File: src/rtl/motor_pwm_gen.sv
// Four-channel ESC pulse generator: frame timer, double-buffered throttles,
// arm/disarm sequencing and command-loss failsafe.
module motor_pwm_gen #(
  parameter int PERIOD         = 125000,
  parameter int MIN_PULSE      = 50000,
  parameter int STEP           = 50,
  parameter int THR_MAX        = 1000,
  parameter int ARM_FRAMES     = 200,
  parameter int TIMEOUT_FRAMES = 40
) (
  input  logic        clk,
  input  logic        rst,
  input  logic        cmd_valid,
  output logic        cmd_ready,
  input  logic [10:0] thr_1,
  input  logic [10:0] thr_2,
  input  logic [10:0] thr_3,
  input  logic [10:0] thr_4,
  input  logic        arm,
  output logic        pwm_1,
  output logic        pwm_2,
  output logic        pwm_3,
  output logic        pwm_4,
  output logic        frame_start,
  output logic        armed,
  output logic        failsafe
);

  localparam int CW = (PERIOD > 2) ? $clog2(PERIOD) : 1;
  localparam int AW = $clog2(ARM_FRAMES + 1);
  localparam int TW = $clog2(TIMEOUT_FRAMES + 1);
  localparam bit CFG_OK = (MIN_PULSE + THR_MAX * STEP) < PERIOD;
  localparam logic [CW-1:0] LAST  = CW'(PERIOD - 1);
  localparam logic [CW-1:0] MINP  = CW'(MIN_PULSE);
  localparam logic [CW-1:0] STEPW = CW'(STEP);
  localparam logic [10:0]   TMAX  = 11'(THR_MAX);

  typedef enum logic [1:0] {DISARMED, ARMING, ARMED, FAILSAFE} state_t;

  function automatic logic [10:0] sat_thr(input logic [10:0] t);
    return (t > TMAX) ? TMAX : t;
  endfunction

  // Saturated throttle keeps the sum below PERIOD, so CW bits never overflow.
  function automatic logic [CW-1:0] pulse_of(input logic [10:0] t);
    return MINP + CW'(t) * STEPW;
  endfunction

  logic [CW-1:0] cnt;
  logic [10:0]   thr_in   [4];
  logic [10:0]   pending  [4];
  logic [10:0]   active   [4];
  logic [10:0]   load_thr [4];
  logic [CW-1:0] pulse    [4];
  logic [3:0]    pwm_q;
  state_t        state, state_n;
  logic [AW-1:0] arm_cnt, arm_cnt_n;
  logic [TW-1:0] wd, wd_n;
  logic          acc_flag, accept, boundary, all_zero, armed_d, failsafe_d;

  assign thr_in[0] = thr_1;
  assign thr_in[1] = thr_2;
  assign thr_in[2] = thr_3;
  assign thr_in[3] = thr_4;
  assign accept    = cmd_valid && cmd_ready;
  assign boundary  = (cnt == LAST);

  // A command landing in the boundary cycle is folded into that load.
  always_comb begin
    all_zero = 1'b1;
    for (int i = 0; i < 4; i++) begin
      load_thr[i] = accept ? sat_thr(thr_in[i]) : pending[i];
      pulse[i]    = (state == ARMED) ? pulse_of(active[i]) : MINP;
      if (load_thr[i] != 11'd0) all_zero = 1'b0;
    end
  end

  always_ff @(posedge clk or posedge rst) begin
    if (rst) begin
      state   <= DISARMED;
      arm_cnt <= '0;
      wd      <= '0;
    end else begin
      state   <= state_n;
      arm_cnt <= arm_cnt_n;
      wd      <= wd_n;
    end
  end

  always_comb begin
    state_n   = state;
    arm_cnt_n = arm_cnt;
    wd_n      = accept ? '0 : wd;
    if (boundary) begin
      case (state)
        DISARMED: if (arm) begin
          state_n   = ARMING;
          arm_cnt_n = '0;
        end
        ARMING: begin
          if (!arm) state_n = DISARMED;
          else if (!all_zero) arm_cnt_n = '0;
          else if (arm_cnt == AW'(ARM_FRAMES - 1)) begin
            state_n = ARMED;
            wd_n    = '0;
          end else arm_cnt_n = arm_cnt + 1'b1;
        end
        ARMED: begin
          if (!arm) state_n = DISARMED;
          else if (acc_flag || accept) wd_n = '0;
          else if (wd == TW'(TIMEOUT_FRAMES - 1)) state_n = FAILSAFE;
          else wd_n = wd + 1'b1;
        end
        FAILSAFE: if (!arm) state_n = DISARMED;
        default: state_n = DISARMED;
      endcase
    end
  end

  always_comb begin
    armed_d    = (state == ARMED);
    failsafe_d = (state == FAILSAFE);
  end

  always_ff @(posedge clk or posedge rst) begin
    if (rst) begin
      cnt         <= '0;
      cmd_ready   <= 1'b0;
      frame_start <= 1'b0;
      armed       <= 1'b0;
      failsafe    <= 1'b0;
      acc_flag    <= 1'b0;
      pwm_q       <= '0;
      for (int i = 0; i < 4; i++) begin
        pending[i] <= '0;
        active[i]  <= '0;
      end
    end else begin
      cnt         <= boundary ? '0 : cnt + 1'b1;
      cmd_ready   <= 1'b1;
      frame_start <= (cnt == '0);
      armed       <= armed_d;
      failsafe    <= failsafe_d;
      acc_flag    <= boundary ? 1'b0 : (acc_flag || accept);
      for (int i = 0; i < 4; i++) begin
        pwm_q[i] <= (cnt < pulse[i]);
        if (accept)   pending[i] <= sat_thr(thr_in[i]);
        if (boundary) active[i]  <= load_thr[i];
      end
    end
  end

  assign pwm_1 = pwm_q[0];
  assign pwm_2 = pwm_q[1];
  assign pwm_3 = pwm_q[2];
  assign pwm_4 = pwm_q[3];

  always @(posedge clk) if (!rst) assert (CFG_OK);

endmodule

File: config.mk
export PLATFORM = ihp-sg13g2
export DESIGN_NAME = motor_pwm_gen
export DESIGN_NICKNAME = d
export VERILOG_FILES = /design/src/rtl/motor_pwm_gen.sv
export SDC_FILE = /design/constraint.sdc
export NUM_CORES = 1
export LEC_CHECK = 0
export BUFFER_PORTS_ARGS = -buffer_cell sg13g2_buf_2
export CORE_UTILIZATION = 45
export DETAILED_ROUTE_END_ITERATION = 12
export SETUP_SLACK_MARGIN = 0.2
export SYNTH_ARGS = -nofsm -noshare
export SYNTH_HDL_FRONTEND = slang
export SYNTH_SLANG_ARGS = --single-unit
File: constraint.sdc
create_clock -name clk -period 7.6 [get_ports clk]
set_input_delay 0.76 -clock clk [delete_from_list [all_inputs] [get_ports clk]]
set_output_delay 0.76 -clock clk [all_outputs]
set_load 0.005 [all_outputs]
File: ihp-sg13g2_excerpts/config.mk
# Excerpt of ihp-sg13g2/config.mk
# The design's config.mk overrides what is set with ?=.
export DONT_USE_CELLS += \
sg13g2_lgcp_1 \
sg13g2_sighold \
sg13g2_slgcp_1 \
sg13g2_dfrbp_2
export MIN_ROUTING_LAYER    ?= Metal2
export MAX_ROUTING_LAYER    ?= Metal5
File: ihp-sg13g2_excerpts/tech.lef
# Excerpt of ihp-sg13g2/lef/sg13g2_tech.lef
LAYER Metal1
  TYPE ROUTING ;
  DIRECTION HORIZONTAL ;
  PITCH 0.42 ;
  WIDTH 0.16 ;
END Metal1
LAYER Metal2
  TYPE ROUTING ;
  DIRECTION VERTICAL ;
  PITCH 0.48 ;
  WIDTH 0.20 ;
END Metal2
LAYER Metal3
  TYPE ROUTING ;
  DIRECTION HORIZONTAL ;
  PITCH 0.42 ;
  WIDTH 0.20 ;
END Metal3
LAYER Metal4
  TYPE ROUTING ;
  DIRECTION VERTICAL ;
  PITCH 0.48 ;
  WIDTH 0.20 ;
END Metal4
LAYER Metal5
  TYPE ROUTING ;
  DIRECTION HORIZONTAL ;
  PITCH 0.42 ;
  WIDTH 0.20 ;
END Metal5
# Excerpt of ihp-sg13g2/lef/sg13g2_stdcell.lef
SITE CoreSite
  CLASS CORE ;
  SIZE 0.48 BY 3.78 ;
END CoreSite
File: ihp-sg13g2_excerpts/setRC.tcl
# Excerpt of ihp-sg13g2/setRC.tcl
# Resistance in kohm and capacitance in pF, per um of wire. Final timing uses extracted values instead.
set_layer_rc -layer Metal2 -resistance 2.53519E-03 -capacitance 1.69121E-04
set_layer_rc -layer Metal3 -resistance 1.54329E-03 -capacitance 1.82832E-04
set_layer_rc -layer Metal4 -resistance 6.31424E-04 -capacitance 1.66454E-04
set_layer_rc -layer Metal5 -resistance 6.84051E-04 -capacitance 8.57431E-05
set_wire_rc -signal -resistance 2.07259E-03 -capacitance 1.73072E-04
set_wire_rc -clock -resistance 2.48603E-03 -capacitance 1.44812E-04
File: ihp-sg13g2_excerpts/cells.lib
/* Parts of the Liberty data used for synthesis and timing (excerpt, values as in the source).
   Cells: for some kinds of gate, the type with the most instances after synthesis of the first run.
   It also covers part of the worst setup path after synthesis of the first run. Delay tables are
   given for some arcs of that path, cut to the rows and columns near its slews and loads.
   Everything else is left out. */
/* ihp-sg13g2/lib/sg13g2_stdcell_typ_1p20V_25C.lib */
library (sg13g2_stdcell_typ_1p20V_25C) {
  delay_model : table_lookup;
  capacitive_load_unit (1,pf);
  leakage_power_unit : "1pW";
  time_unit : "1ns";
  voltage_unit : "1V";
  input_threshold_pct_fall : 50;
  input_threshold_pct_rise : 50;
  nom_temperature : 25;
  nom_voltage : 1.2;
  output_threshold_pct_fall : 50;
  output_threshold_pct_rise : 50;
  slew_lower_threshold_pct_fall : 20;
  slew_lower_threshold_pct_rise : 20;
  slew_upper_threshold_pct_fall : 80;
  slew_upper_threshold_pct_rise : 80;
  operating_conditions (sg13g2_stdcell_typ_1p20V_25C) {
    process : 1;
    temperature : 25;
    voltage : 1.2;
  }
  lu_table_template (TIMING_DELAY_7x7ds1) {
    variable_1 : input_net_transition;
    variable_2 : total_output_net_capacitance;
  }
  cell (sg13g2_and4_1) {
    area : 14.5152;
    pin (X) {
      direction : "output";
      function : "(A*B*C*D)";
      timing () {
        related_pin : "D";
        timing_sense : positive_unate;
        timing_type : combinational;
        cell_rise (TIMING_DELAY_7x7ds1) {
          index_1 ("0.0966, 0.174, 0.3294");
          index_2 ("0.001, 0.0234");
          values ( \
            "0.167619, 0.250848", \
            "0.188147, 0.272422", \
            "0.219707, 0.306693" \
          );
        }
      }
    }
    pin (A) {
      direction : "input";
      capacitance : 0.00236977;
    }
    pin (B) {
      direction : "input";
      capacitance : 0.00249579;
    }
    pin (C) {
      direction : "input";
      capacitance : 0.00249119;
    }
    pin (D) {
      direction : "input";
      capacitance : 0.00249915;
    }
  }
  cell (sg13g2_buf_1) {
    area : 7.2576;
    cell_leakage_power : 110.317;
    pin (X) {
      direction : "output";
      function : "A";
    }
    pin (A) {
      direction : "input";
      capacitance : 0.00226339;
    }
  }
  cell (sg13g2_buf_2) {
    area : 9.072;
    pin (X) {
      direction : "output";
      function : "A";
      timing () {
        related_pin : "A";
        timing_sense : positive_unate;
        timing_type : combinational;
        cell_rise (TIMING_DELAY_7x7ds1) {
          index_1 ("0.0186, 0.0966");
          index_2 ("0.001, 0.0468");
          values ( \
            "0.0560683, 0.126202", \
            "0.0935084, 0.164723" \
          );
        }
      }
    }
    pin (A) {
      direction : "input";
      capacitance : 0.00261926;
    }
  }
  cell (sg13g2_nand2_1) {
    area : 7.2576;
    cell_leakage_power : 81.2456;
    pin (Y) {
      direction : "output";
      function : "!(A*B)";
    }
    pin (A) {
      direction : "input";
      capacitance : 0.00288593;
    }
    pin (B) {
      direction : "input";
      capacitance : 0.00297812;
    }
  }
  cell (sg13g2_nand4_1) {
    area : 10.8864;
    pin (Y) {
      direction : "output";
      function : "!(A*B*C*D)";
      timing () {
        related_pin : "C";
        timing_sense : negative_unate;
        timing_type : combinational;
        cell_fall (TIMING_DELAY_7x7ds1) {
          index_1 ("0.0966, 0.174, 0.3294");
          index_2 ("0.001, 0.0234");
          values ( \
            "0.10484, 0.287102", \
            "0.122763, 0.31317", \
            "0.149237, 0.359991" \
          );
        }
      }
    }
    pin (A) {
      direction : "input";
      capacitance : 0.00287103;
    }
    pin (B) {
      direction : "input";
      capacitance : 0.00301034;
    }
    pin (C) {
      direction : "input";
      capacitance : 0.00302907;
    }
    pin (D) {
      direction : "input";
      capacitance : 0.00299934;
    }
  }
  cell (sg13g2_nor2_1) {
    area : 7.2576;
    cell_leakage_power : 82.9235;
    pin (Y) {
      direction : "output";
      function : "!(A+B)";
      timing () {
        related_pin : "B";
        timing_sense : negative_unate;
        timing_type : combinational;
        cell_rise (TIMING_DELAY_7x7ds1) {
          index_1 ("0.0966, 0.174");
          index_2 ("0.001, 0.0234");
          values ( \
            "0.0583183, 0.203188", \
            "0.0706742, 0.236449" \
          );
        }
      }
    }
    pin (A) {
      direction : "input";
      capacitance : 0.00304068;
    }
    pin (B) {
      direction : "input";
      capacitance : 0.00291906;
    }
  }
  cell (sg13g2_nor4_1) {
    area : 10.8864;
    pin (Y) {
      direction : "output";
      function : "!(A+B+C+D)";
      timing () {
        related_pin : "A";
        timing_sense : negative_unate;
        timing_type : combinational;
        cell_rise (TIMING_DELAY_7x7ds1) {
          index_1 ("0.0186, 0.0966");
          index_2 ("0.001, 0.0234");
          values ( \
            "0.11587, 0.382602", \
            "0.141161, 0.408673" \
          );
        }
      }
    }
    pin (A) {
      direction : "input";
      capacitance : 0.00298675;
    }
    pin (B) {
      direction : "input";
      capacitance : 0.003003;
    }
    pin (C) {
      direction : "input";
      capacitance : 0.00297233;
    }
    pin (D) {
      direction : "input";
      capacitance : 0.00283259;
    }
  }
  cell (sg13g2_o21ai_1) {
    area : 9.072;
    cell_leakage_power : 126.64;
    pin (Y) {
      direction : "output";
      function : "!((A1+A2)*B1)";
      timing () {
        related_pin : "A2";
        timing_sense : negative_unate;
        timing_type : combinational;
        cell_fall (TIMING_DELAY_7x7ds1) {
          index_1 ("0.0966, 0.174");
          index_2 ("0.001, 0.0234");
          values ( \
            "0.0625656, 0.168741", \
            "0.0752713, 0.197652" \
          );
        }
      }
    }
    pin (A1) {
      direction : "input";
      capacitance : 0.00337155;
    }
    pin (A2) {
      direction : "input";
      capacitance : 0.0033406;
    }
    pin (B1) {
      direction : "input";
      capacitance : 0.00320963;
    }
  }
  cell (sg13g2_or2_1) {
    area : 9.072;
    pin (X) {
      direction : "output";
      function : "(A+B)";
      timing () {
        related_pin : "B";
        timing_sense : positive_unate;
        timing_type : combinational;
        cell_rise (TIMING_DELAY_7x7ds1) {
          index_1 ("0.0186, 0.0966");
          index_2 ("0.001, 0.0234");
          values ( \
            "0.0521907, 0.117816", \
            "0.0863646, 0.152687" \
          );
        }
      }
    }
    pin (A) {
      direction : "input";
      capacitance : 0.00246875;
    }
    pin (B) {
      direction : "input";
      capacitance : 0.00229712;
    }
  }
}
# Use of the excerpt's cells after synthesis of the first run
# synth_cells_by_type
lib_cell	n	area_um2
o21ai_1	251	2277.1
nand2_1	212	1538.6
nor2_1	163	1183.0
buf_1	150	1088.6
buf_2	56	508.0
nor4_1	35	381.0
nand4_1	34	370.1
or2_1	31	281.2
and4_1	13	188.7
types not in the excerpt (31)	1195	18119.6
total	2140	25936.0

# Cell delays on the worst setup path before layout of the first run
# No wires, ideal clock.
# synth_path_start
path_type	in2reg
port_arrival_ns	0.7600
# synth_path_arcs
lib_cell	arc	edge_in_out	input_transition_ns	load_pF	arc_delay_ns	t_out_ns
and2_1	A to X	rise to rise	0.0000	0.0023	0.0626	0.8226
buf_1	A to X	rise to rise	0.0245	0.0050	0.0638	0.8864
buf_2	A to X	rise to rise	0.0307	0.0310	0.1079	0.9943
buf_1	A to X	rise to rise	0.0735	0.0350	0.1718	1.1661
o21ai_1	A2 to Y	rise to fall	0.1508	0.0073	0.1045	1.2706
nor4_1	B to Y	fall to rise	0.0679	0.0031	0.1524	1.4230
nand4_1	C to Y	rise to fall	0.1197	0.0030	0.1269	1.5498
nor4_1	A to Y	fall to rise	0.0860	0.0026	0.1562	1.7061
and4_1	D to X	rise to rise	0.1087	0.0031	0.1786	1.8847
nand3_1	C to Y	rise to fall	0.0403	0.0087	0.1115	1.9962
nor2_1	B to Y	fall to rise	0.1085	0.0023	0.0688	2.0650
buf_1	A to X	rise to rise	0.0555	0.0244	0.1342	2.1992
nand2_1	B to Y	rise to fall	0.1080	0.0089	0.0998	2.2990
nor3_1	B to Y	fall to rise	0.0703	0.0024	0.1001	2.3991
or2_1	B to X	rise to rise	0.0816	0.0014	0.0810	2.4801
# synth_path_end
t_arrival_ns	2.4801
required_ns	7.4846
path_slack_ns	5.0046

==> impl_metrics.yaml, run 1 <==
synth:
  synth.distinct_cells: 40
  synth_warnings: 1
  syn_area_per_cell_sq_um: 12.1
  synth_compound_area_share_pct: 22.8
  synthTopCellsByArea: "dfrbpq_1 25%, o21ai_1 8.8%, nand2_1 5.9%, xnor2_1 5.7%, a21oi_1 5.0%"
  syn_nets: 2188
  seq_area_frac_synth_pct: 24.6
  ys.flop_type: "dfrbpq_1"
  yosysTopAreaCell: "dfrbpq_1"
  synth_area_sq_um: 25900
  postSynthRegisterBits: 130
  synth_comb_area_leader: "simple AND/OR/NAND/NOR gates"
  synth_top_area_share_pct: 24.6
  muxShareOfSynthArea_pct: 2.04
  postSynthCellCount: 2140
  synth_xor_area_share_pct: 8.17
  synth_simple_gate_area_share_pct: 30.2
timing:
  drv_fanout: 1
  timing.final.ws_setup_ps: 4210
  fin_crit_sh_pct: 44.7
  fin_crit_ps: 3390
  slew_violations: 0
  relSlewSlack_pct: 67.9
  tightestPinTransition_ps: 805
  fmax_ghz: 0.295
  rsz0062_at_grt: "false"
  hold_viol: 0
  setup_viol: 0
  fin_skew_ps: 12.9
  tns_ps: 0
  hold_ws_ps: 290
detailed_routing:
  vias: 14500
  drc: 0
  routed_wl_um: 56400
  highest_layer: "Metal5"
  wire_per_inst_um: 26.1
  metal3_length_um: 25600
  viasPerCell: 6.73
  wl_metal2_um: 28600
  first_pass_iters: 5
  wl_metal4_um: 2220
  ant_nets: 0
  dr.first_iter.drc_count: 823
worst_setup_path:
  cp_slowest_cell: "a221oi_1"
  r2r-end: "pwm_q[3]"
  critPathKind: "register to register"
  worst_setup_path_end_kind: "register"
  path_max_fanout: 8
  r2r_slack_ps: 4210
  worst_ep_required_time_ps: 7850
  max_stage_delay_ps: 400
  crit_top_cell: "buf_1"
  r2r_cells: 17
  cp-start-kind: "register"
  cp.arrival_ps: 3650
  crit_chain: "buf_1 > buf_1 > buf_1 > nand2_2 > o21ai_1 > xnor2_1 > inv_4 > a221oi_1 > o21ai_1 > a22oi_1 > xnor2_1 > nand3_1 > mux2_2 > and2_1 > or4_1 > a21o_1 > and4_1"
  reg2reg_from: "active[3]"
job:
  max_cap_violations: 0
cts:
  clock-sinks: 130
  cts-root-buf: "buf_8"
  cts_resized: 0
  clk_pin_slew_ps: 30
  clockBufferDepth: 3
  holdBufCountCts: 0
  postCtsSetupRepairBufs: 0
  htreeDepth: 5
  clk_latency_ps: 370
  numCtsBuffers: 49
  cts_tree: "built"
global_routing:
  first_global_vias: 14200
  grt_max_degree: 17
  grt_pass1_wl_um: 89300
  grt.overflow.total: 0
  antenna_found_initial: 0
  grt_use_total_pct: 9.59
cells_and_area:
  final_nets: 2210
  n_antenna_cell: 0
  fin_area_sq_um: 26700
  area_growth_syn_to_layout_pct: 2.85
  drive_above_1_share_pct: 5.69
  fin_util_pct: 46.8
worst_hold_path:
  hold-path-endpoint: "arm_cnt[2]"
  worstHoldPathCells: 2
  min_from: "arm_cnt[2]"
  min_path_type: "register to register"
placement:
  place_area_sq_um: 25200
  dp_hpwl_um: 45100
  gp_congestion: 0.522
  preCtsSetupSlack_ps: 4080
  placement.io_buffers: 55
pwr:
  power_density_nw_per_um2: 71.3
  seq_power_share_pct: 49.0
  power_leakage_uw: 2.01
  pwr-share-comb_pct: 3.4
  p_int_uw: 1570
  clkPwrFrac_pct: 47.5
  p_sw_share_pct: 17.2
  peakVddDrop_uv: 5550
  switching_power_uw: 328
die:
  start_util_pct: 45.5
  tap_cells: 0
  ios: 56
  die_h_um: 275
  die_area_sq_um: 75700
  rows: 63
  die_width_um: 275
  core_sq_um: 57000
run_status:
  violations: "max-fanout violations"
  status: "complete, but fails checks"
==> through the flow <==
stage | power (uW) | instances
after detailed placement | 1000 | 2111
after CTS | 1900 | 2162
after global routing | 1950 | 2162
after floorplan | 978 | 2140
final | 1900 | 2162
after global placement | 1000 | 2111
==> state kept, by name (all words and copies together) (netlist names) <==
| register | cells |
|---|---|
| pending | 44 |
| acc_flag | 1 |
| pwm_q | 4 |
| arm_cnt | 8 |
| cmd_ready | 1 |
| failsafe | 1 |
| armed | 1 |
| frame_start | 1 |
| wd | 6 |
| active | 44 |
| cnt | 17 |
| state | 2 |
==> worst max-delay path by stage <==
stage / start / endpoint / depth (start not counted)
4_1_cts: active[3] / pwm_q[3] / 17
3_5_place_dp: cmd_valid / arm_cnt[6] / 15
2_1_floorplan: rst / acc_flag / 1
5_1_grt: active[3] / pwm_q[3] / 17
6_report: active[3] / pwm_q[3] / 17
3_3_place_gp: cmd_valid / arm_cnt[6] / 15
==> cells by family (layout without fill, tap and decap cells) <==
logic type | after synthesis | in the layout
xor+xnor | 146 | 146
compound gates | 581 | 581
simple gates | 880 | 880
mux | 29 | 29
buf+inv | 373 | 395
other cells | 1 | 1
flops | 130 | 130
==> synthesized netlist by cell type, types with 2 or more instances <==
| cell type | count |
|---|---|
| o21ai_1 | 251 |
| nand2_1 | 212 |
| nor2_1 | 163 |
| buf_1 | 150 |
| a21oi_1 | 144 |
| dfrbpq_1 | 130 |
| inv_1 | 117 |
| xnor2_1 | 101 |
| nand3_1 | 78 |
| a22oi_1 | 70 |
| nand2b_1 | 65 |
| a21o_1 | 60 |
| nor2b_1 | 57 |
| and2_1 | 56 |
| buf_2 | 56 |
| nor3_1 | 54 |
| a221oi_1 | 52 |
| xor2_1 | 45 |
| nand3b_1 | 36 |
| nor4_1 | 35 |
| nand4_1 | 34 |
| or2_1 | 31 |
| mux2_1 | 28 |
| buf_4 | 26 |
| and3_1 | 17 |
| buf_8 | 16 |
| and4_1 | 13 |
| or3_1 | 12 |
| or4_1 | 8 |
| a21oi_2 | 4 |
| inv_2 | 4 |
| nor3_2 | 4 |
| buf_16 | 3 |
| nor2b_2 | 2 |
==> per-layer routing <==
metal / GRT usage, % / vias up
Metal3: 15.5 / 397
Metal4: 0.0283 / 2
Metal1: - / 7447
Metal2: 23.6 / 6695
Metal5: 0 / -
==> cell usage in the layout (no fill, tap or decap), types with 17 or more instances in the layout <==
cell,Yosys,final
nor3_1,54,54
inv_1,117,119
o21ai_1,251,251
buf_1,150,167
a21oi_1,144,144
a22oi_1,70,70
nand3_1,78,78
xor2_1,45,45
and3_1,17,17
nand2_1,212,212
and2_1,56,56
buf_2,56,55
nor2b_1,57,57
nand2b_1,65,65
mux2_1,28,28
a221oi_1,52,52
nand3b_1,36,36
or2_1,31,31
nand4_1,34,34
nor2_1,163,163
buf_8,16,33
xnor2_1,101,101
nor4_1,35,35
dfrbpq_1,130,130
a21o_1,60,60
==> worst max-delay path: cells and delay by family, from the launching register on <==
family	cells	cell delay (ps)
DFF	1	200
buffers and inverters	4	610
AOI/OAI and AO/OA	5	1020
and+or+nand+nor	5	710
xor gates and xnor gates	2	560
muxes	1	200
==> cell type report <==
cell class              instances  area (sq um)
fillers                      3553         30400
multi-input cells            1636         16400
flip-flops and latches        130          6370
repair buffers                222          1710
clock buffers                  49          1500
inverters                     122           677
clock inverters                 2          10.9
tie cells                       1          7.26
==> power by group through the flow <==
stage	registers (uW)	logic (uW)	clock network, uW
3_5_place_dp	939	64.4	0
3_3_place_gp	939	63.2	0
5_1_grt	934	72.5	940
2_1_floorplan	943	35.0	0
6_report	933	65.1	904
4_1_cts	933	65.0	907
Note: power is estimated with default switching activity, not from simulation.
==> run 2, diff against run 1 <==
clock period = 3.46 ns   (was 7.6 ns; I/O delays follow)
==> run 2 against run 1 <==
  * Utilization increased by 0.16 points
  * First-iteration DRC count increased by 20%
  * Non-clock buffer count increased by 11
  * Count of clock-buffer cells in the layout unchanged
  * Worst setup slack got worse by 3700 ps
  * Via count increased by 1.9%
  * Critical path depth decreased by 1
  * Combinational power increased by 120%
  * Sequential cell count unchanged
  * Global-route usage increased by 0.13 points
  * Largest cell class unchanged
  * Final cell count increased by 0.51%
  * The run still ends with max-fanout violations unresolved
==> impl_metrics.yaml, run 2 (synthesized netlist as in run 1, its figures left out) <==
run_status:
  status: "complete, but fails checks"
  violations: "max-fanout violations"
placement:
  placedCellCount: 2119
  placement.io_buffers: 55
  dp_hpwl_um: 45500
  gp_congestion: 0.519
die:
  core_sq_um: 57000
  start_util_pct: 45.5
  die_width_um: 275
  die_h_um: 275
  ios: 56
  die_area_sq_um: 75700
  rows: 63
  tap_cells: 0
detailed_routing:
  viasPerCell: 6.82
  wire_per_inst_um: 26.1
  drc: 0
  routed_wl_um: 56800
  first_pass_iters: 5
  vias: 14800
  ant_nets: 0
  dr.first_iter.drc_count: 987
timing:
  fmax_ghz: 0.340
  rsz0062_at_grt: "false"
  fin_crit_sh_pct: 84.9
  fin_skew_ps: 13.4
  slew_violations: 0
  tns_ps: 0
  relSlewSlack_pct: 77.7
  hold_viol: 0
  tightestPinTransition_ps: 560
  setup_viol: 0
  drv_fanout: 1
  fin_crit_ps: 2940
cells_and_area:
  area_growth_syn_to_layout_pct: 3.20
  final_common_cell: "o21ai_1"
  final_nets: 2221
  final_cell_mix: "251 x o21ai_1, 212 x nand2_1, 174 x buf_1"
  fillers: 3521
  n_antenna_cell: 0
  fin_cells: 2173
  largest_registers: "active: 44 flops, pending: 44 flops, cnt: 17 flops"
  drive_above_1_share_pct: 5.89
cts:
  clk_pin_slew_ps: 30
  cts-root-buf: "buf_8"
  holdBufCountCts: 0
  cts_tree: "built"
  clock-sinks: 130
  numCtsBuffers: 49
  clockBufferDepth: 3
  htreeDepth: 5
  clk_latency_ps: 370
global_routing:
  grt_use_total_pct: 9.72
  antenna_found_initial: 0
  grt_max_degree: 17
  first_global_vias: 14500
  grt_pass1_wl_um: 90700
  grt.overflow.total: 0
worst_setup_path:
  cp.arrival_ps: 3180
  worst_ep_required_time_ps: 3700
  cp-start-kind: "register"
  worst_setup_path_end_kind: "register"
  path_max_fanout: 8
  critPathKind: "register to register"
pwr:
  power_density_nw_per_um2: 156
  power_leakage_uw: 2.01
  peakVddDrop_uv: 5800
job:
  max_cap_violations: 0
worst_hold_path:
  min_path_type: "primary input to register"
[run 2: changes by cell type in the layout (fill, tap and decap cells not counted), sizes merged]
cell  before  now
buf      271  282
[run 2: layout make-up]
class	instances	area [sq um]	share of cell area, %
multi-input cells	1636	16400	61.3
flip-flops and latches	130	6370	23.8
repair buffers	233	1800	6.72
clock buffers	49	1500	5.62
inverters	122	677	2.53
clock inverters	2	10.9	0.0407
tie cells	1	7.26	0.0271
[run 2: final timing paths]
| kind | start | endpoint | slack [ps] | cells after the start |
|---|---|---|---|---|
| max | active[14] | pwm_q[2] | 520 | 16 |
| min | arm | state[0] | 200 | 3 |
| max reg2reg | active[14] | pwm_q[2] | 520 | 16 |
| min reg2reg | arm_cnt[2] | arm_cnt[2] | 290 | 2 |
| max in group asynchronous | rst | cnt[15] | 2210 | 6 |
| min in group asynchronous | rst | pending[18] | 270 | 2 |
[run 2: power breakdown]
part | internal, uW | switching [uW]
Clock | 1370 | 611
Sequential | 2040 | 9.48
Combinational | 43.9 | 100
Total | 3450 | 720
[run 2: stage by stage]
step	utilization, %	area [sq um]	hold WS, ps	worst slack [ps]	total power, uW
after floorplan	-	25900	264	684	2150
after global placement	44.2	25200	278	599	2200
after detailed placement	44.2	25200	285	502	2210
after CTS	46.9	26700	153	486	4180
after global routing	46.9	26800	170	197	4270
final	46.9	26800	199	521	4180
[run 2: worst max-delay path: stages (launching register included)]
cell,delay (ps)
dfrbpq_1,240
nor2b_1,240
a21oi_1,130
xnor2_1,280
nand2_1,140
a221oi_1,210
buf_1,200
or2_1,140
mux2_1,180
a221oi_1,210
buf_1,160
xor2_1,130
a22oi_1,80
nand2b_1,130
a221oi_1,170
a22oi_1,100
nor2_1,60
[run 2: what timing repair did]
item,CTS,global route
endpoints found under the hold margin,0,0
endpoints found under the setup margin,0,3
resized for setup,0,1
setup buffers,0,3
[run 2: metal layers]
layer	global-route usage [%]	wire length (um)	vias to the layer above
Metal1	-	-	7454
Metal4	0.125	2420	4
Metal3	16.2	26300	415
Metal5	0	28	-
Metal2	23.3	28000	6950
==> run 3, diff against run 2 <==
clock period = 3.08 ns   (was 3.46 ns; I/O delays follow)
==> run 3 against run 2 <==
  * Critical endpoint unchanged
  * Clock power up 12%
  * Largest cell class unchanged
  * Maximum frequency rose by 6.9%
  * Hold slack worse by 29 ps
  * Wire length up 0.33%
  * The flow still finishes with violations (max-fanout violations)
  * Total power increased by 12%
==> impl_metrics.yaml, run 3 (synthesized netlist as in run 1, its figures left out) <==
global_routing:
  antenna_found_initial: 0
  grt_max_degree: 17
  grt_pass1_wl_um: 89900
  grt.overflow.total: 0
  grt_use_total_pct: 9.66
  first_global_vias: 14500
timing:
  fin_crit_ps: 2750
  setup_viol: 0
  drv_fanout: 1
  tightestPinTransition_ps: 547
  slew_violations: 0
  hold_viol: 0
  fin_skew_ps: 18.0
  rsz0062_at_grt: "true"
  relSlewSlack_pct: 78.2
  fin_crit_sh_pct: 89.3
  fmax_ghz: 0.364
  tns_ps: 0
cells_and_area:
  final_nets: 2284
  fillers: 3549
  drive_above_1_share_pct: 7.33
  n_antenna_cell: 0
  fin_cells: 2236
  final_common_cell: "o21ai_1"
  fin_area_sq_um: 27300
  area_growth_syn_to_layout_pct: 5.35
  final_cell_mix: "251 x o21ai_1, 212 x nand2_1, 207 x buf_1"
  largest_registers: "active: 44 flops, pending: 44 flops, cnt: 17 flops"
pwr:
  power_leakage_uw: 1.97
  finalPower_uw: 4670
  peakVddDrop_uv: 5330
  power_density_nw_per_um2: 171
die:
  tap_cells: 0
  die_h_um: 275
  start_util_pct: 45.5
  rows: 63
  ios: 56
  die_width_um: 275
  die_area_sq_um: 75700
  core_sq_um: 57000
cts:
  htreeDepth: 5
  cts-root-buf: "buf_8"
  holdBufCountCts: 0
  cts_tree: "built"
  numCtsBuffers: 49
  clk_pin_slew_ps: 20
  clockBufferDepth: 3
  clock-sinks: 130
  clk_latency_ps: 370
placement:
  placedCellCount: 2146
  dp_hpwl_um: 45600
  place_area_sq_um: 25400
  placement.io_buffers: 55
  gp_congestion: 0.532
worst_hold_path:
  hold-path-endpoint: "wd[0]"
  worstHoldPathCells: 3
  min_path_type: "primary input to register"
  min_from: "arm"
detailed_routing:
  drc: 0
  metal3_length_um: 26100
  wl_metal2_um: 28700
  vias: 15000
  ant_nets: 0
  dr.first_iter.drc_count: 958
  highest_layer: "Metal5"
  wire_per_inst_um: 25.5
  first_pass_iters: 4
  routed_wl_um: 57000
  viasPerCell: 6.70
  wl_metal4_um: 2210
run_status:
  violations: "max-fanout violations"
  status: "complete, but fails checks"
worst_setup_path:
  critPathKind: "register to register"
  reg2reg_from: "active[12]"
  r2r-end: "pwm_q[2]"
  cp.arrival_ps: 3010
  worst_setup_path_end_kind: "register"
  cp-start-kind: "register"
  r2r_cells: 19
  path_max_fanout: 8
  worst_ep_required_time_ps: 3340
  r2r_slack_ps: 330
job:
  max_cap_violations: 0
-- run 3: cell types whose count changed in the layout (fill, tap and decap cells not counted), sizes merged --
| cell | change |
|---|---|
| buf | +63 |
-- run 3: repair_timing --
action	CTS	global route
hold endpoints to repair	0	0
setup buffers	0	39
setup endpoints to repair	0	17
resized for setup	0	16
-- run 3: report_power, final --
group	internal, uW	switching [uW]
Clock	1540	671
Combinational	49.6	110
Sequential	2290	10.0
-- run 3: cell type report --
class	instances	area, sq um	share of cell area, %
Timing Repair Buffer	296	2330	8.51
Clock inverter	2	10.9	0.0398
Inverter	122	677	2.48
Clock buffer	49	1500	5.50
Tie cell	1	7.26	0.0266
Sequential cell	130	6370	23.3
Multi-Input combinational cell	1636	16400	60.1
-- run 3: layer usage --
metal | GRT usage (%) | up-vias
Metal5 | 0 | -
Metal4 | 0.136 | 2
Metal3 | 16.0 | 400
Metal2 | 23.3 | 6980
Metal1 | - | 7595
-- run 3: worst max-delay path by stage --
stage	startpoint	endpoint	slack [ps]	cells past startpoint
global route	active[12]	pwm_q[2]	120	19
detailed placement	cmd_valid	arm_cnt[6]	230	15
CTS	active[12]	pwm_q[2]	220	17
global placement	cmd_valid	wd[3]	270	15
finish	active[12]	pwm_q[2]	330	19
floorplan	rst	acc_flag	340	1
-- run 3: critical path, cell delays in order, from the launching register on --
cell and delay [ps]:
dfrbpq_1 220, buf_2 140, buf_2 120, nand3b_1 130, a21oi_2 130, o21ai_1 140
nor3_1 140, a221oi_1 110, buf_2 140, o21ai_1 170, nand4_1 170, a221oi_1 220
buf_2 130, buf_1 90, nand2_1 110, xnor2_1 100, a21o_1 130, nand3_1 90
a22oi_1 90, nor2_1 50
-- run 3: through the flow --
step | hold WS [ps] | worst slack [ps] | util (%)
after detailed placement | 280 | 226 | 44.6
final | 170 | 330 | 47.9
after global placement | 274 | 274 | 44.6
after floorplan | 264 | 342 | -
after CTS | 139 | 220 | 47.3
after global routing | 171 | 119 | 47.9
